This design was run with modified .lib files in place of the original ASAP7 PDK's. Gate delays, capacitances and power were changed (see the excerpt below), so these are not the results of the original ASAP7. The PDK's .lef, .gds and wire RC files are unchanged.

**config.mk**
```make
export PLATFORM = asap7
export DESIGN_NAME = debug_display_ctrl
export DESIGN_NICKNAME = d
export VERILOG_FILES = /design/src/rtl/debug_display_ctrl.sv
export SDC_FILE = /design/constraint.sdc
export NUM_CORES = 1
export LEC_CHECK = 0
export BUFFER_PORTS_ARGS = -buffer_cell BUFx2_ASAP7_75t_R
export CAP_MARGIN = 0
export CELL_PAD_IN_SITES_DETAIL_PLACEMENT = 1
export CELL_PAD_IN_SITES_GLOBAL_PLACEMENT = 1
export CORE_UTILIZATION = 50
export CORNER = TC
export DETAILED_ROUTE_END_ITERATION = 16
export GPL_ROUTABILITY_DRIVEN = 1
export PLACE_DENSITY_LB_ADDON = 0.1
export SLEW_MARGIN = 10
export SYNTH_ARGS = -nofsm -noshare
export SYNTH_HDL_FRONTEND = slang
export SYNTH_SLANG_ARGS = --single-unit
export TC_NLDM_LIB_FILES = /design/modified/asap7sc7p5t_AO_RVT_TT_nldm_211120.lib /design/modified/asap7sc7p5t_INVBUF_RVT_TT_nldm_220122.lib /design/modified/asap7sc7p5t_OA_RVT_TT_nldm_211120.lib /design/modified/asap7sc7p5t_SIMPLE_RVT_TT_nldm_211120.lib /design/modified/asap7sc7p5t_SEQ_RVT_TT_nldm_220123.lib
export TNS_END_PERCENT = 5
```
**constraint.sdc**
```tcl
# times in ps, capacitances in fF
create_clock -name clock -period 950 [get_ports clock]
set_clock_uncertainty 20 [all_clocks]
set_input_delay 47.5 -clock clock [delete_from_list [all_inputs] [get_ports clock]]
set_output_delay 47.5 -clock clock [all_outputs]
set_load 10 [all_outputs]
```
**src/rtl/debug_display_ctrl.sv**
```systemverilog
// -----------------------------------------------------------------------------
// debug_display_ctrl
//
// Board-display front end: picks one pair of debug channels and presents them
// as two display words plus a digit-enable mask for the seven-segment driver.
// Pair p shows ch[2p+1] on disp1 and ch[2p] on disp0.
//
// Modes (mode input, sampled every cycle into cur_mode_q):
//   00 MANUAL : pair follows sel (clamped to the last pair)
//   01 AUTO   : pair advances every DWELL cycles, wrapping to 0
//   10 STEP   : pair advances on each rising edge of step
//   11 FREEZE : all channels captured on entry; display shows the capture,
//               pair follows sel, digit enables blink every BLINK cycles
//
// Ports:
//   clock    in   system clock, rising edge
//   reset_L  in   asynchronous active-low reset
//   chData   in   NUM_CH*WIDTH flattened channels, ch[i] = chData[i*WIDTH +: WIDTH]
//   mode     in   2-bit mode select
//   sel      in   PW-bit requested pair (MANUAL / FREEZE)
//   step     in   debounced step level (STEP mode)
//   disp1    out  upper display word (registered)
//   disp0    out  lower display word (registered)
//   pairIdx  out  pair being displayed (registered)
//   turnOn   out  2*DIGITS digit enables (registered)
//   frozen   out  high while FREEZE is active (registered)
// -----------------------------------------------------------------------------
module debug_display_ctrl #(
    parameter int  WIDTH     = 16,
    parameter int  NUM_CH    = 8,
    parameter int  DWELL     = 50000000,
    parameter int  BLINK     = 25000000,
    localparam int DIGITS    = WIDTH / 4,
    localparam int NUM_PAIRS = NUM_CH / 2,
    localparam int PW        = (NUM_PAIRS > 1) ? $clog2(NUM_PAIRS) : 1
) (
    input  logic                    clock,
    input  logic                    reset_L,
    input  logic [NUM_CH*WIDTH-1:0] chData,
    input  logic [1:0]              mode,
    input  logic [PW-1:0]           sel,
    input  logic                    step,
    output logic [WIDTH-1:0]        disp1,
    output logic [WIDTH-1:0]        disp0,
    output logic [PW-1:0]           pairIdx,
    output logic [2*DIGITS-1:0]     turnOn,
    output logic                    frozen
);

    localparam int DCW = (DWELL > 1) ? $clog2(DWELL) : 1;
    localparam int BCW = (BLINK > 1) ? $clog2(BLINK) : 1;

    localparam logic [DCW-1:0] DWELL_LAST = DCW'(DWELL - 1);
    localparam logic [BCW-1:0] BLINK_LAST = BCW'(BLINK - 1);
    localparam logic [PW-1:0]  LAST_PAIR  = PW'(NUM_PAIRS - 1);

    typedef enum logic [1:0] {
        MODE_MANUAL = 2'b00,
        MODE_AUTO   = 2'b01,
        MODE_STEP   = 2'b10,
        MODE_FREEZE = 2'b11
    } mode_e;

    // State
    mode_e                   cur_mode_q, cur_mode_d;
    logic [PW-1:0]           pair_q, pair_d;
    logic [DCW-1:0]          dwell_q, dwell_d;
    logic [BCW-1:0]          blink_q, blink_d;
    logic [2*DIGITS-1:0]     turn_on_q, turn_on_d;
    logic                    frozen_q, frozen_d;
    logic                    step_prev_q, step_prev_d;
    logic [NUM_CH*WIDTH-1:0] snapshot_q, snapshot_d;
    logic [WIDTH-1:0]        disp1_q, disp1_d;
    logic [WIDTH-1:0]        disp0_q, disp0_d;

    // Unpacked views of the live and captured channels
    logic [WIDTH-1:0] live_ch [NUM_CH];
    logic [WIDTH-1:0] snap_ch [NUM_CH];

    for (genvar i = 0; i < NUM_CH; i++) begin : g_unpack
        assign live_ch[i] = chData[i*WIDTH +: WIDTH];
        assign snap_ch[i] = snapshot_q[i*WIDTH +: WIDTH];
    end

    // Clamp sel into the pair range. When the pair count fills the sel
    // width every encoding is already legal and no compare is needed.
    logic [PW-1:0] sel_clamped;
    if (NUM_PAIRS == (1 << PW)) begin : g_noclamp
        assign sel_clamped = sel;
    end else begin : g_clamp
        assign sel_clamped = (sel > LAST_PAIR) ? LAST_PAIR : sel;
    end

    logic [PW-1:0] pair_inc;
    assign pair_inc = (pair_q == LAST_PAIR) ? '0 : pair_q + 1'b1;

    mode_e mode_in;
    logic  mode_change;
    logic  use_snap;

    assign mode_in     = mode_e'(mode);
    assign mode_change = (mode_in != cur_mode_q);
    // Only a cycle that stays in FREEZE shows the capture; the entry cycle
    // shows live data (identical to what is captured) and the exit cycle
    // already shows live data.
    assign use_snap    = (cur_mode_q == MODE_FREEZE) && !mode_change;

    always_comb begin
        cur_mode_d  = mode_in;
        step_prev_d = step;
        frozen_d    = (mode_in == MODE_FREEZE);
        pair_d      = pair_q;
        dwell_d     = dwell_q;
        blink_d     = blink_q;
        turn_on_d   = turn_on_q;
        snapshot_d  = snapshot_q;

        if (mode_change) begin
            // A mode change only resets timers; it never moves the pair,
            // so a step edge coinciding with it is dropped.
            dwell_d = '0;
            blink_d = '0;
            if (cur_mode_q == MODE_FREEZE) begin
                turn_on_d = '1;
            end
            if (mode_in == MODE_FREEZE) begin
                snapshot_d = chData;
            end
        end else begin
            case (cur_mode_q)
                MODE_MANUAL: begin
                    pair_d = sel_clamped;
                end
                MODE_AUTO: begin
                    if (dwell_q == DWELL_LAST) begin
                        dwell_d = '0;
                        pair_d  = pair_inc;
                    end else begin
                        dwell_d = dwell_q + 1'b1;
                    end
                end
                MODE_STEP: begin
                    if (step && !step_prev_q) begin
                        pair_d = pair_inc;
                    end
                end
                MODE_FREEZE: begin
                    pair_d = sel_clamped;
                    if (blink_q == BLINK_LAST) begin
                        blink_d   = '0;
                        turn_on_d = ~turn_on_q;
                    end else begin
                        blink_d = blink_q + 1'b1;
                    end
                end
                default: begin
                    pair_d = pair_q;
                end
            endcase
        end

        // Data follows the next pair so pair and words update together.
        if (use_snap) begin
            disp1_d = snap_ch[{pair_d, 1'b1}];
            disp0_d = snap_ch[{pair_d, 1'b0}];
        end else begin
            disp1_d = live_ch[{pair_d, 1'b1}];
            disp0_d = live_ch[{pair_d, 1'b0}];
        end
    end

    always_ff @(posedge clock or negedge reset_L) begin
        if (!reset_L) begin
            cur_mode_q  <= MODE_MANUAL;
            pair_q      <= '0;
            dwell_q     <= '0;
            blink_q     <= '0;
            turn_on_q   <= '1;
            frozen_q    <= 1'b0;
            step_prev_q <= 1'b0;
            snapshot_q  <= '0;
            disp1_q     <= '0;
            disp0_q     <= '0;
        end else begin
            cur_mode_q  <= cur_mode_d;
            pair_q      <= pair_d;
            dwell_q     <= dwell_d;
            blink_q     <= blink_d;
            turn_on_q   <= turn_on_d;
            frozen_q    <= frozen_d;
            step_prev_q <= step_prev_d;
            snapshot_q  <= snapshot_d;
            disp1_q     <= disp1_d;
            disp0_q     <= disp0_d;
        end
    end

    assign disp1   = disp1_q;
    assign disp0   = disp0_q;
    assign pairIdx = pair_q;
    assign turnOn  = turn_on_q;
    assign frozen  = frozen_q;

endmodule
```
**asap7_excerpts/config.mk**
```make
# Some lines of asap7/config.mk
# A value set with ?= is a default, which the design's own settings replace.
export DONT_USE_CELLS          = *x1p*_ASAP7* *xp*_ASAP7*
export DONT_USE_CELLS          += SDF* ICG*
export PLACE_DENSITY ?= 0.60
export MIN_ROUTING_LAYER       ?= M2
export MIN_CLK_ROUTING_LAYER   ?= M4
export MAX_ROUTING_LAYER       ?= M7
```
**asap7_excerpts/tech.lef**
```lef
# Some lines of asap7/lef/asap7_tech_1x_201209.lef
LAYER M2
  TYPE ROUTING ;
  DIRECTION HORIZONTAL ;
  WIDTH 0.018 ;
  PITCH 0.045 0.036 ;
END M2
LAYER M3
  TYPE ROUTING ;
  DIRECTION VERTICAL ;
  PITCH 0.036 ;
  WIDTH 0.018 ;
END M3
LAYER M4
  TYPE ROUTING ;
  DIRECTION HORIZONTAL ;
  PITCH 0.048 ;
  WIDTH 0.024 ;
END M4
LAYER M5
  TYPE ROUTING ;
  DIRECTION VERTICAL ;
  PITCH 0.048 ;
  WIDTH 0.024 ;
END M5
LAYER M6
  TYPE ROUTING ;
  DIRECTION HORIZONTAL ;
  PITCH 0.064 ;
  WIDTH 0.032 ;
END M6
LAYER M7
  TYPE ROUTING ;
  DIRECTION VERTICAL ;
  PITCH 0.064 ;
  WIDTH 0.032 ;
  TYPE ROUTING ;
  DIRECTION VERTICAL ;
END M7
# Some lines of asap7/lef/asap7sc7p5t_28_R_1x_220121a.lef
SITE asap7sc7p5t
  CLASS CORE ;
  SIZE 0.054 BY 0.270 ;
END asap7sc7p5t
```
**asap7_excerpts/setRC.tcl**
```tcl
# Some lines of asap7/setRC.tcl
# Resistance in kohm and capacitance in fF, per um of wire. Final timing uses extracted values instead.
set_layer_rc -layer M2 -resistance 4.62311E-02 -capacitance 1.84542E-01
set_layer_rc -layer M3 -resistance 3.63251E-02 -capacitance 1.53955E-01
set_layer_rc -layer M4 -resistance 2.03083E-02 -capacitance 1.89434E-01
set_layer_rc -layer M5 -resistance 1.93005E-02 -capacitance 1.71593E-01
set_layer_rc -layer M6 -resistance 1.18619E-02 -capacitance 1.76146E-01
set_layer_rc -layer M7 -resistance 1.25311E-02 -capacitance 1.47030E-01
set_wire_rc -signal -resistance 3.23151E-02 -capacitance 1.73323E-01
set_wire_rc -clock -resistance 5.13971E-02 -capacitance 1.44549E-01
```
**asap7_excerpts/modified/cells.lib**
```liberty
/* modified .lib: these are not the original PDK's values */
/* Excerpt of the modified library that the flow read. It holds, for a selection of cell families,
   the type with the most total area after synthesis (run 1). Some cells of the worst setup path
   after layout (run 1) are included. Some of that path's arcs have their delay table, with only the
   index points near the path's slews and loads. Where several tables fit an arc's edges, the
   slowest sets its delay; tables that set no delay on this path are left out. The other tables are
   samples, cut to their first index points. All files have the units and conditions of the first.
   Everything else is left out. */
/* /design/modified/asap7sc7p5t_AO_RVT_TT_nldm_211120.lib (modified) */
library (asap7sc7p5t_AO_RVT_TT_nldm_211120) {
  delay_model : table_lookup;
  capacitive_load_unit (1,ff);
  leakage_power_unit : "1pW";
  time_unit : "1ps";
  voltage_unit : "1V";
  nom_voltage : 0.7;
  lu_table_template (delay_template_7x7_x1) {
    variable_1 : input_net_transition;
    variable_2 : total_output_net_capacitance;
  }
  power_lut_template (power_template_7x7_x1) {
    variable_1 : input_transition_time;
    variable_2 : total_output_net_capacitance;
  }
  cell (AO21x1_ASAP7_75t_R) {
    area : 0.08748;
    leakage_power () {
      value : 86.1464;
    }
    pin (Y) {
      direction : output;
      function : "(A1 * A2) + (B)";
      timing () {
        related_pin : "B";
        timing_sense : positive_unate;
        timing_type : combinational;
        when : "(!A1 * A2)";
        cell_fall (delay_template_7x7_x1) {
          index_1 ("20, 40, 80");
          index_2 ("0.72, 1.44");
          values ( \
            "12.801, 14.3773", \
            "15.0497, 16.6791", \
            "18.2775, 19.9824" \
          );
        }
      }
      internal_power () {
        related_pin : "B";
        when : "(!A1 * !A2)";
        rise_power (power_template_7x7_x1) {
          index_1 ("5, 10");
          index_2 ("0.72, 1.44");
          values ( \
            "0.0545789, 0.056768", \
            "0.0523325, 0.054398" \
          );
        }
      }
    }
    pin (A1) {
      direction : input;
      capacitance : 0.66167;
      rise_capacitance : 0.66167;
      fall_capacitance : 0.6515;
    }
    pin (A2) {
      direction : input;
      capacitance : 0.678324;
      rise_capacitance : 0.678324;
      fall_capacitance : 0.677836;
    }
    pin (B) {
      direction : input;
      capacitance : 0.679177;
      rise_capacitance : 0.671767;
      fall_capacitance : 0.679177;
    }
  }
}
/* /design/modified/asap7sc7p5t_INVBUF_RVT_TT_nldm_220122.lib (modified) */
library (asap7sc7p5t_INVBUF_RVT_TT_nldm_211120) {
  lu_table_template (delay_template_7x7_x1) {
    variable_1 : input_net_transition;
    variable_2 : total_output_net_capacitance;
  }
  cell (BUFx10_ASAP7_75t_R) {
    area : 0.20412;
    pin (Y) {
      direction : output;
      function : "A";
      timing () {
        related_pin : "A";
        timing_sense : positive_unate;
        timing_type : combinational;
        cell_rise (delay_template_7x7_x1) {
          index_1 ("40, 80, 160, 320");
          index_2 ("184.32, 368.64");
          values ( \
            "77.9968, 133.403", \
            "84.645, 139.986", \
            "93.905, 149.07", \
            "105.522, 160.867" \
          );
        }
      }
    }
    pin (A) {
      direction : input;
      capacitance : 1.47247;
      rise_capacitance : 1.47247;
      fall_capacitance : 1.47221;
    }
  }
  cell (BUFx2_ASAP7_75t_R) {
    area : 0.0729;
    leakage_power () {
      value : 69.5773;
    }
    pin (Y) {
      direction : output;
      function : "A";
      timing () {
        related_pin : "A";
        timing_sense : positive_unate;
        timing_type : combinational;
        cell_fall (delay_template_7x7_x1) {
          index_1 ("10, 20");
          index_2 ("1.44, 2.88, 5.76");
          values ( \
            "14.7126, 16.954, 20.7963", \
            "17.399, 19.5779, 23.3713" \
          );
        }
      }
    }
    pin (A) {
      direction : input;
      capacitance : 0.65182;
      rise_capacitance : 0.65182;
      fall_capacitance : 0.651761;
    }
  }
  cell (INVx1_ASAP7_75t_R) {
    area : 0.04374;
    leakage_power () {
      value : 34.788;
    }
    pin (Y) {
      direction : output;
      function : "!A";
      timing () {
        related_pin : "A";
        timing_sense : negative_unate;
        timing_type : combinational;
        cell_rise (delay_template_7x7_x1) {
          index_1 ("5, 10");
          index_2 ("0.72, 1.44, 2.88");
          values ( \
            "5.59479, 7.97141, 12.6162", \
            "7.04648, 9.40888, 14.0234" \
          );
        }
      }
    }
    pin (A) {
      direction : input;
      capacitance : 0.898896;
      rise_capacitance : 0.898896;
      fall_capacitance : 0.898488;
    }
  }
}
/* /design/modified/asap7sc7p5t_OA_RVT_TT_nldm_211120.lib (modified) */
library (asap7sc7p5t_OA_RVT_TT_nldm_211120) {
  lu_table_template (delay_template_7x7_x1) {
    variable_1 : input_net_transition;
    variable_2 : total_output_net_capacitance;
  }
  cell (OA21x2_ASAP7_75t_R) {
    area : 0.10206;
    leakage_power () {
      value : 92.4674;
    }
    pin (Y) {
      direction : output;
      function : "(A1 * B) + (A2 * B)";
      timing () {
        related_pin : "A1";
        timing_sense : positive_unate;
        timing_type : combinational;
        cell_rise (delay_template_7x7_x1) {
          index_1 ("5, 10, 20");
          index_2 ("1.44, 2.88, 5.76");
          values ( \
            "13.0416, 15.3219, 19.2796", \
            "13.982, 16.2607, 20.2135", \
            "16.0287, 18.2728, 22.2326" \
          );
        }
      }
    }
    pin (A1) {
      direction : input;
      capacitance : 0.63234;
      rise_capacitance : 0.623745;
      fall_capacitance : 0.63234;
    }
    pin (A2) {
      direction : input;
      capacitance : 0.666776;
      rise_capacitance : 0.665673;
      fall_capacitance : 0.666776;
    }
    pin (B) {
      direction : input;
      capacitance : 0.652826;
      rise_capacitance : 0.652826;
      fall_capacitance : 0.644227;
    }
  }
}
/* /design/modified/asap7sc7p5t_SIMPLE_RVT_TT_nldm_211120.lib (modified) */
library (asap7sc7p5t_SIMPLE_RVT_TT_nldm_211120) {
  lu_table_template (delay_template_7x7_x1) {
    variable_1 : input_net_transition;
    variable_2 : total_output_net_capacitance;
  }
  power_lut_template (power_template_7x7_x1) {
    variable_1 : input_transition_time;
    variable_2 : total_output_net_capacitance;
  }
  cell (AND2x2_ASAP7_75t_R) {
    area : 0.08748;
    leakage_power () {
      value : 88.3737;
    }
    pin (Y) {
      direction : output;
      function : "(A * B)";
      timing () {
        related_pin : "B";
        timing_sense : positive_unate;
        timing_type : combinational;
        cell_rise (delay_template_7x7_x1) {
          index_1 ("20, 40, 80");
          index_2 ("23.04, 46.08");
          values ( \
            "37.7644, 62.8859", \
            "40.6356, 65.752", \
            "44.5244, 69.6597" \
          );
        }
      }
    }
    pin (A) {
      direction : input;
      capacitance : 0.647657;
      rise_capacitance : 0.647657;
      fall_capacitance : 0.629938;
    }
    pin (B) {
      direction : input;
      capacitance : 0.705271;
      rise_capacitance : 0.704874;
      fall_capacitance : 0.705271;
    }
  }
  cell (NAND2x1_ASAP7_75t_R) {
    area : 0.08748;
    leakage_power () {
      value : 65.6896;
    }
    pin (Y) {
      direction : output;
      function : "(!A) + (!B)";
      timing () {
        related_pin : "A";
        timing_sense : negative_unate;
        timing_type : combinational;
        cell_rise (delay_template_7x7_x1) {
          index_1 ("5, 10, 20");
          index_2 ("0.72, 1.44, 2.88");
          values ( \
            "7.05643, 9.07208, 13.0035", \
            "8.2229, 10.3047, 14.223", \
            "10.7105, 12.7531, 16.7199" \
          );
        }
      }
    }
    pin (A) {
      direction : input;
      capacitance : 1.11891;
      rise_capacitance : 1.11891;
      fall_capacitance : 1.07799;
    }
    pin (B) {
      direction : input;
      capacitance : 1.11907;
      rise_capacitance : 1.11739;
      fall_capacitance : 1.11907;
    }
  }
  cell (NOR2x1_ASAP7_75t_R) {
    area : 0.08748;
    leakage_power () {
      value : 43.4933;
    }
    pin (Y) {
      direction : output;
      function : "(!A * !B)";
      timing () {
        related_pin : "B";
        timing_sense : negative_unate;
        timing_type : combinational;
        cell_fall (delay_template_7x7_x1) {
          index_1 ("80, 160, 320");
          index_2 ("0.72, 1.44");
          values ( \
            "14.1319, 18.1723", \
            "18.8826, 24.396", \
            "25.456, 32.959" \
          );
        }
      }
      internal_power () {
        related_pin : "B";
        rise_power (power_template_7x7_x1) {
          index_1 ("5, 10, 20");
          index_2 ("0.72, 1.44");
          values ( \
            "0.161938, 0.165111", \
            "0.156803, 0.161687", \
            "0.153278, 0.15588" \
          );
        }
      }
    }
    pin (A) {
      direction : input;
      capacitance : 1.41192;
      rise_capacitance : 1.35888;
      fall_capacitance : 1.41192;
    }
    pin (B) {
      direction : input;
      capacitance : 1.43422;
      rise_capacitance : 1.43422;
      fall_capacitance : 1.43074;
    }
  }
  cell (OR2x2_ASAP7_75t_R) {
    area : 0.08748;
    pin (Y) {
      direction : output;
      function : "(A) + (B)";
      timing () {
        related_pin : "B";
        timing_sense : positive_unate;
        timing_type : combinational;
        cell_rise (delay_template_7x7_x1) {
          index_1 ("80, 160, 320");
          index_2 ("11.52, 23.04, 46.08");
          values ( \
            "57.5065, 80.3852, 126.075", \
            "68.2843, 91.2092, 137.075", \
            "83.1138, 105.81, 151.416" \
          );
        }
      }
    }
    pin (A) {
      direction : input;
      capacitance : 0.694202;
      rise_capacitance : 0.678777;
      fall_capacitance : 0.694202;
    }
    pin (B) {
      direction : input;
      capacitance : 0.713447;
      rise_capacitance : 0.713447;
      fall_capacitance : 0.711796;
    }
  }
  cell (OR3x1_ASAP7_75t_R) {
    area : 0.08748;
    leakage_power () {
      value : 82.9807;
    }
    pin (Y) {
      direction : output;
      function : "(A) + (B) + (C)";
    }
    pin (A) {
      direction : input;
      capacitance : 0.810367;
      rise_capacitance : 0.810367;
      fall_capacitance : 0.807494;
    }
    pin (B) {
      direction : input;
      capacitance : 0.757695;
      rise_capacitance : 0.742188;
      fall_capacitance : 0.757695;
    }
    pin (C) {
      direction : input;
      capacitance : 0.758087;
      rise_capacitance : 0.741133;
      fall_capacitance : 0.758087;
    }
  }
  cell (TIEHIx1_ASAP7_75t_R) {
    area : 0.04374;
    leakage_power () {
      value : 0.394575;
    }
    pin (H) {
      direction : output;
      function : "1";
    }
  }
  cell (XOR2x2_ASAP7_75t_R) {
    area : 0.16038;
    leakage_power () {
      value : 98.1109;
    }
    pin (Y) {
      direction : output;
      function : "(A * !B) + (!A * B)";
      timing () {
        related_pin : "A";
        timing_sense : positive_unate;
        timing_type : combinational;
        when : "!B";
        cell_rise (delay_template_7x7_x1) {
          index_1 ("5, 10, 20");
          index_2 ("1.44, 2.88");
          values ( \
            "12.0946, 14.1458", \
            "12.728, 14.7777", \
            "13.9024, 15.9426" \
          );
        }
      }
    }
    pin (A) {
      direction : input;
      capacitance : 0.911629;
      rise_capacitance : 0.830756;
      fall_capacitance : 0.911629;
    }
    pin (B) {
      direction : input;
      capacitance : 0.962311;
      rise_capacitance : 0.962311;
      fall_capacitance : 0.954694;
    }
  }
}
/* /design/modified/asap7sc7p5t_SEQ_RVT_TT_nldm_220123.lib (modified) */
library (asap7sc7p5t_SEQ_RVT_TT_nldm_220123) {
  lu_table_template (delay_template_7x7) {
    variable_1 : input_net_transition;
    variable_2 : total_output_net_capacitance;
  }
  power_lut_template (passive_power_template_7x1) {
    variable_1 : input_transition_time;
  }
  cell (DFFASRHQNx1_ASAP7_75t_R) {
    area : 0.37908;
    leakage_power () {
      value : 201.988;
    }
    pin (QN) {
      direction : output;
      function : "IQN";
      timing () {
        related_pin : "CLK";
        timing_sense : non_unate;
        timing_type : rising_edge;
        cell_rise (delay_template_7x7) {
          index_1 ("5, 10, 20, 40");
          index_2 ("5.76, 11.52, 23.04");
          values ( \
            "76.7354, 100.285, 144.909", \
            "78.4132, 101.963, 146.586", \
            "81.6711, 105.241, 149.713", \
            "87.0818, 110.628, 155.252" \
          );
        }
      }
    }
    pin (CLK) {
      direction : input;
      capacitance : 0.462899;
      rise_capacitance : 0.462899;
      fall_capacitance : 0.461096;
      internal_power () {
        when : "(!D * !RESETN * !SETN * !QN)";
        rise_power (passive_power_template_7x1) {
          index_1 ("5, 10, 20");
          values ( \
            "0.224292, 0.221851, 0.217752" \
          );
        }
      }
    }
    pin (D) {
      direction : input;
      capacitance : 0.561679;
      rise_capacitance : 0.561679;
      fall_capacitance : 0.558755;
    }
    pin (RESETN) {
      direction : input;
      capacitance : 0.73979;
      rise_capacitance : 0.73979;
      fall_capacitance : 0.737324;
    }
    pin (SETN) {
      direction : input;
      capacitance : 1.07945;
      rise_capacitance : 1.07724;
      fall_capacitance : 1.07945;
    }
    ff (IQN,IQNN) {
      clear : "!SETN";
      clocked_on : "CLK";
      next_state : "!D";
      preset : "!RESETN";
    }
  }
}
```
(results with the modified .lib)
Cells and area after synthesis (run 1), for the excerpt's cell types
{"cell": "DFFASRHQNx1", "count": 225, "total_area_um2": 85.293}
{"cell": "NOR2x1", "count": 260, "total_area_um2": 22.745}
{"cell": "AO21x1", "count": 237, "total_area_um2": 20.733}
{"cell": "BUFx2", "count": 87, "total_area_um2": 6.342}
{"cell": "OA21x2", "count": 46, "total_area_um2": 4.695}
{"cell": "NAND2x1", "count": 34, "total_area_um2": 2.974}
{"cell": "INVx1", "count": 57, "total_area_um2": 2.493}
{"cell": "XOR2x2", "count": 15, "total_area_um2": 2.406}
{"cell": "AND2x2", "count": 27, "total_area_um2": 2.362}
{"cell": "OR3x1", "count": 25, "total_area_um2": 2.187}
{"cell": "OR2x2", "count": 12, "total_area_um2": 1.050}
{"cell": "TIEHIx1", "count": 1, "total_area_um2": 0.044}
{"cell": "types not in the excerpt (17)", "count": 195, "total_area_um2": 23.999}
{"cell": "all cells", "count": 1221, "total_area_um2": 177.322}

Worst setup path after layout (run 1), arc by arc
Extracted parasitics: loads include the wires, and delays are computed at the effective capacitance, not at the whole load.
{"block": "layout_path_start", "path_kind": "reg-to-reg", "launch_clk_at_ps": 71.6}
{"cell": "DFFASRHQNx1", "pins": "CLK->QN", "edges": "rise->rise", "wire_delay_in_ps": 0.0, "in_slew_ps": 13.1, "fanout": 9, "load_cap_fF": 9.08, "cell_delay_ps": 92.6}
{"cell": "OR2x2", "pins": "B->Y", "edges": "rise->rise", "wire_delay_in_ps": 0.5, "in_slew_ps": 91.8, "fanout": 12, "load_cap_fF": 12.27, "cell_delay_ps": 59.9}
{"cell": "AND2x2", "pins": "B->Y", "edges": "rise->rise", "wire_delay_in_ps": 1.7, "in_slew_ps": 61.4, "fanout": 36, "load_cap_fF": 44.88, "cell_delay_ps": 55.2}
{"cell": "BUFx10", "pins": "A->Y", "edges": "rise->rise", "wire_delay_in_ps": 18.4, "in_slew_ps": 134.9, "fanout": 170, "load_cap_fF": 206.20, "cell_delay_ps": 53.0}
{"cell": "NOR2x1", "pins": "B->Y", "edges": "rise->fall", "wire_delay_in_ps": 264.4, "in_slew_ps": 831.7, "fanout": 1, "load_cap_fF": 1.10, "cell_delay_ps": 53.7}
{"cell": "AO21x1", "pins": "B->Y", "edges": "fall->fall", "wire_delay_in_ps": 0.1, "in_slew_ps": 72.2, "fanout": 1, "load_cap_fF": 0.86, "cell_delay_ps": 18.0}
{"cell": "BUFx2", "pins": "A->Y", "edges": "fall->fall", "wire_delay_in_ps": 0.1, "in_slew_ps": 13.8, "fanout": 1, "load_cap_fF": 0.66, "cell_delay_ps": 14.5}
{"block": "layout_capture", "t_arrival_ps": 703.7, "required_time_ps": 997.2, "setup_slack_ps": 293.6}

(results with the modified .lib)
==> results of run 1 <==
power groups by stage:
| stage | Sequential, W | Clock [W] | Combinational (W) |
|---|---|---|---|
| after detailed placement | 0.000287 | 0 | 0.000297 |
| final | 0.000289 | 0.000169 | 0.000356 |
| after CTS | 0.000284 | 0.000166 | 0.000327 |
| after global routing | 0.000291 | 0.000176 | 0.000365 |
| after global placement | 0.000286 | 0 | 0.000294 |
| after floorplan | 0.000282 | 0 | 0.000241 |
state kept, by name (all words and copies together) (netlist names):
| name | cells |
|---|---|
| snapshot_q | 128 |
| step_prev_q | 1 |
| blink_q | 25 |
| cur_mode_q | 2 |
| pairIdx | 2 |
| disp0 | 16 |
| dwell_q | 26 |
| turnOn | 8 |
| disp1 | 16 |
| frozen | 1 |
metal layers:
layer / GRT usage [%] / vias to the layer above
M7: 0 / -
M6: 0 / 0
M5: 3.15 / 0
M4: 2.21 / 198
M3: 30.5 / 1449
M2: 29.0 / 9109
M1: - / 5738
synthesized netlist by cell type, drive strengths merged:
library cell  number  area share (%)
AO221             63             5.2
BUF               92             3.8
AND3              24             1.2
OA31               1            0.12
OR2               12            0.59
XNOR2              7            0.63
AND5               3            0.20
NOR2             260              13
OAI21             16             1.1
OA222              1           0.099
NAND3              1           0.090
OR5                6            0.39
NOR3               2            0.18
OA211             36             2.4
NAND2             34             1.7
AND2              28             1.4
OA21              46             2.6
TIEHI              1           0.025
AOI21              1           0.066
AO32               3            0.20
AO21             237              12
AND4               5            0.29
DFFASRHQN        225              48
OR4               20             1.2
XOR2              15             1.4
OR3               25             1.2
INV               57             1.4
layout make-up:
| type | count | area, um^2 |
|---|---|---|
| fillers | 2905 | 108 |
| flip-flops and latches | 225 | 85.3 |
| multi-input cells | 846 | 82.7 |
| repair buffers | 707 | 52.7 |
| tie cells | 225 | 9.84 |
| clock buffers | 34 | 5.03 |
| well taps | 138 | 4.02 |
| inverters | 57 | 2.49 |
| clock inverters | 9 | 0.423 |
placed cells by master (no fill, tap or decap), types with 2 or more instances in the layout:
cell / synthesis / final
AND3x1: 24 / 24
BUFx8: 0 / 22
BUFx2: 87 / 702
OR4x1: 20 / 20
OA21x2: 46 / 46
BUFx6f: 0 / 6
DFFASRHQNx1: 225 / 225
AND4x1: 5 / 5
INVx1: 57 / 64
OAI21x1: 16 / 16
AND5x1: 3 / 3
XOR2x2: 15 / 15
TIEHIx1: 1 / 225
AO21x1: 237 / 237
NOR3x1: 2 / 2
AO221x1: 63 / 63
OR5x1: 6 / 6
BUFx24: 0 / 2
XNOR2x2: 7 / 7
NOR2x1: 260 / 260
INVx2: 0 / 2
BUFx4: 0 / 4
OR3x1: 25 / 25
OR2x2: 12 / 12
AND2x2: 27 / 27
BUFx3: 5 / 4
NAND2x1: 34 / 34
OA211x2: 36 / 36
AO32x1: 3 / 3
repair_timing:
item / 4_1_cts / 5_1_grt
hold buffers: 345 / 175
gates resized for setup: 0 / 0
hold endpoints to repair: 227 / 203
worst max-delay path, stage by stage, from the launching register on:
cell	delay (ps)
DFFASRHQNx1	93
OR2x2	60
AND2x2	55
BUFx10	53
NOR2x1	54
AO21x1	18
BUFx2	15
cells by family after synthesis:
kind of cell,Yosys count,share of synthesized area (%)
and+or+nand+nor,420,21.2
other,1,0.0247
AOI/OAI and AO/OA,404,23.4
DFF,225,48.1
xor gates and xnor gates,22,1.99
buffers and inverters,149,5.23
through the flow:
stage | worst slack [ps] | std cells | area [um^2]
2_1_floorplan | 543 | 1445 | 187
3_3_place_gp | 462 | 1676 | 198
3_5_place_dp | 459 | 1676 | 198
4_1_cts | 457 | 2064 | 229
5_1_grt | 427 | 2241 | 243
6_report | 294 | 2241 | 243
path summary, 6_finish.rpt:
kind / start / endpoint / slack, ps / cells past startpoint
worst min register to register: blink_q[3] / blink_q[3] / 41 / 2
worst max-delay path: cur_mode_q[1] / snapshot_q[4] / 294 / 6
worst max register to register: cur_mode_q[1] / snapshot_q[4] / 294 / 6
min in group asynchronous: reset_L / blink_q[6] / 8 / 4
max in group asynchronous: reset_L / snapshot_q[36] / 778 / 5
worst min-delay path: chData[41] / snapshot_q[41] / 2 / 5
==> impl_metrics.tcl, run 1 <==
set metrics [dict create \
    status "finished, violations left" \
    violations "max-slew violations" \
    clk-insertion-delay-late_ps 74 \
    tightest_slew_ps 833 \
    dpl.hpwl_um 2610 \
    post-route-min-period_ps 656 \
    cp_max_fo 170 \
    cts_tree "built" \
    power_density_mw_per_mm2 3360 \
    p_leak_nw 99.5 \
    drtIter0Drc 486 \
    drc 0 \
    maxSlewViolCount 124 \
    maxCapViolCount 0 \
    min_path_type "primary input to flip-flop" \
    endpoint_kind "flip-flop" \
    area_growth_syn_to_layout_pct 36.8 \
    cts_buffers 24 \
    whs_ps 1.87 \
    cts_sinks 225 \
    m2_length_um 1790 \
    hold_viol 0 \
    grt_pass1_wl_um 7570 \
    avgSynthCellArea_um2 0.145 \
    ir_worst_vdd_mv 1.47 \
    clkTransAtPathRegs_ps 15 \
    top_layer "M5" \
    grtUsageTotal_pct 13.4 \
    io_buffers 177 \
    overflow 0 \
    final.setup.tns_ps 0 \
    grt_max_degree 171 \
    htreeDepth 1 \
    swShare_pct 49.7 \
    ys_types 29 \
    layout.nets 2221 \
    synth_area_um2 177 \
    grt_pass1_vias 14400 \
    timing.fmax_mhz 1520 \
    share_comb_of_total_power_pct 43.7 \
    die_h_um 20.8 \
    vias_per_cell 7.36 \
    ys_seq_area_share_pct 48.1 \
    syn-instance-count 1221 \
    ctsLongestPathBuffers 3 \
    antenna_left 0 \
    total_power_w 0.000815 \
    core_area_um2 350 \
    place_congestion 0.541 \
    setup_violations 0 \
    drt_pass1_iterations 4 \
    power.switching_w 0.000405 \
    slew_headroom_pct -160 \
    path_class "flip-flop to flip-flop" \
    num_antenna_cells 0 \
    placementRows 69 \
    ios 178 \
    rsz0062_at_grt "false" \
    die_w_um 20.8 \
    initial_core_util_pct 50.6 \
    cts.root.buffer_cell "BUFx4" \
    totalWireLength_um 5940 \
    ys_ff_latch 225 \
    required_ps 997 \
    cts_setup_buffers 0 \
    vias 16500 \
    drive_gt1_share_pct 42.3 \
    min_period_over_period_pct 69.1 \
    m3WireLength_um 3290 \
    seqPwrFrac_pct 35.5 \
    dr_wl_m4_um 616 \
    dieArea_um2 434 \
    ys_warn_count 1 \
    wl_per_cell_um 2.65 \
    arrival_ps 704 \
    p_clk_share_pct 20.8 \
    critPathLaunchType "flip-flop" \
    utilization_pct 69.3 \
    internal-power_w 0.000410 \
]
Note: power is estimated with default switching activity, not from simulation.
==> run 2, diff against run 1 <==
CORE_UTILIZATION = 48   (was 50)
clock period = 680 ps   (was 950 ps; I/O delays follow)
(results with the modified .lib)
==> run 2 against run 1 <==
Effect of this change: the run still ends with max-slew violations unresolved; hold slack lost 1.8 ps; total power grew 43%; fmax grew 29%; routed wire length grew 7.5%; sequential power grew 40%; die area grew 3.8%; count of clock-buffer cells in the layout grew 5; critical endpoint is now disp0[10]; largest cell class unchanged; highest routed layer unchanged.
==> impl_metrics.tcl, run 2 (synthesis gave the netlist of run 1 again) <==
set metrics [dict create \
    cp.depth 10 \
    cts_buffers 25 \
    drc 0 \
    timing.fmax_mhz 1960 \
    dpl.hpwl_um 2660 \
    hold_viol 0 \
    grt.m4_usage_pct 2.44 \
    place_congestion 0.555 \
    io_buffers 177 \
    vias_per_cell 7.32 \
    arrival_ps 545 \
    final.setup.tns_ps 0 \
    grt_pass1_vias 14000 \
    grt_busiest_layer "M2" \
    grtUsageTotal_pct 12.4 \
    fill_cells 3020 \
    endpoint_kind "flip-flop" \
    min_period_over_period_pct 75.0 \
    cts_setup_buffers 0 \
    totalWireLength_um 6380 \
    path_class "flip-flop to flip-flop" \
    dieArea_um2 450 \
    min_path_type "primary input to async pin" \
    die_h_um 21.2 \
    overflow 0 \
    drive_gt1_share_pct 46.4 \
    core_area_um2 362 \
    power_density_mw_per_mm2 4600 \
    gr-usage-m2_pct 28.1 \
    grt_pass1_wl_um 7400 \
    holdBufCountCts 345 \
    drt_pass1_iterations 7 \
    cp_num_buf_inv 3 \
    post-route-min-period_ps 510 \
    cts.root.buffer_cell "BUFx4" \
    maxSlewViolCount 93 \
    required_ps 715 \
    violations "max-slew violations" \
    drtIter0Drc 610 \
    reg2reg_depth 10 \
    ctsLongestPathBuffers 3 \
    mostFrequentLayoutCell "BUFx2" \
    num_antenna_cells 0 \
    cp_max_fo 65 \
    cp_slowest_cell "NAND2x1" \
    rsz0062_at_grt "false" \
    tightest_slew_ps 454 \
    die_w_um 21.2 \
    vias 17600 \
    critPathLaunchType "flip-flop" \
    placementRows 70 \
    largestRegisters "snapshot_q x128, dwell_q x26, blink_q x25" \
    largest_reg_flops 128 \
    max_stage_delay_ps 108 \
    timing.critical_path.from "cur_mode_q[1]" \
    ios 178 \
    slew_headroom_pct -42.0 \
    post_cts_resize_count 0 \
    path_cells "XOR2x2 > AND2x2 > AND2x2 > OA222x2 > NAND2x1 > BUFx6f > OA21x2 > BUFx2 > AO21x1 > BUFx2" \
    htreeDepth 1 \
    antenna_left 0 \
    clk-insertion-delay-late_ps 73 \
    maxCapViolCount 0 \
    path_delay_family "simple AND/OR/NAND/NOR gates" \
    post_dp_cell_area_um2 199 \
    initial_core_util_pct 48.9 \
    area_growth_syn_to_layout_pct 43.3 \
    layout.nets 2378 \
    grt_max_degree 145 \
    wl_per_cell_um 2.66 \
    top_register "snapshot_q" \
    final_area_um2 254 \
    timing.rr.start "cur_mode_q[1]" \
    most-common-layout-cells "BUFx2, NOR2x1, AO21x1" \
    cts_sinks 225 \
    clkTransAtPathRegs_ps 13 \
    setup_violations 0 \
    p_leak_nw 105 \
    status "finished, violations left" \
    ir_worst_vdd_mv 1.89 \
    use_m3_pct 26.9 \
    cts_tree "built" \
]
-- run 2: area by class of cell --
cell class	instances	area [um^2]	share of cell area [%]
sequential	225	85.3	33.6
multi-input combinational	846	82.7	32.5
timing repair buffer	863	64.1	25.2
tie	225	9.84	3.87
clock buffer	39	5.39	2.12
tap	140	4.08	1.61
inverter	57	2.49	0.981
clock inverter	4	0.175	0.0689
-- run 2: where the power goes --
part           switching [W]  internal [W]
sequential         0.0000694      0.000337
clock               0.000149     0.0000905
combinational       0.000362      0.000162
total               0.000580      0.000589
-- run 2: through the flow --
stage          hold WS (ps)  std cells  util [%]  total power (W)  setup slack [ps]
4_1_cts               -49.4       2067      63.3          0.00109               207
2_1_floorplan         -11.9       1445         -         0.000731               273
3_5_place_dp           16.6       1679      54.8         0.000816               212
6_report             0.0767       2399      70.1          0.00117               170
3_3_place_gp           16.5       1679      54.8         0.000811               217
5_1_grt             -0.0670       2399      70.1          0.00120               169
-- run 2: layer usage --
metal  vias to the layer above  wire, um
M2                        9451      1840
M7                           -         0
M5                           0       306
M4                         245       785
M3                        1812      3450
M6                           0         0
M1                        6051         -
-- run 2: worst paths after layout --
check / end / slack, ps
worst min register to register: blink_q[3] / 43
min in group clock: cur_mode_q[0] / 5
worst min-delay path: snapshot_q[25] / 0.08
worst max-delay path: disp0[10] / 170
worst max register to register: disp0[10] / 170
max in group asynchronous: turnOn[6] / 539
-- run 2: tightest hold or removal path, stage by stage --
cell and delay [ps]:
BUFx2 10, BUFx2 11, BUFx2 11, BUFx4 15
BUFx2 20, BUFx6f 22
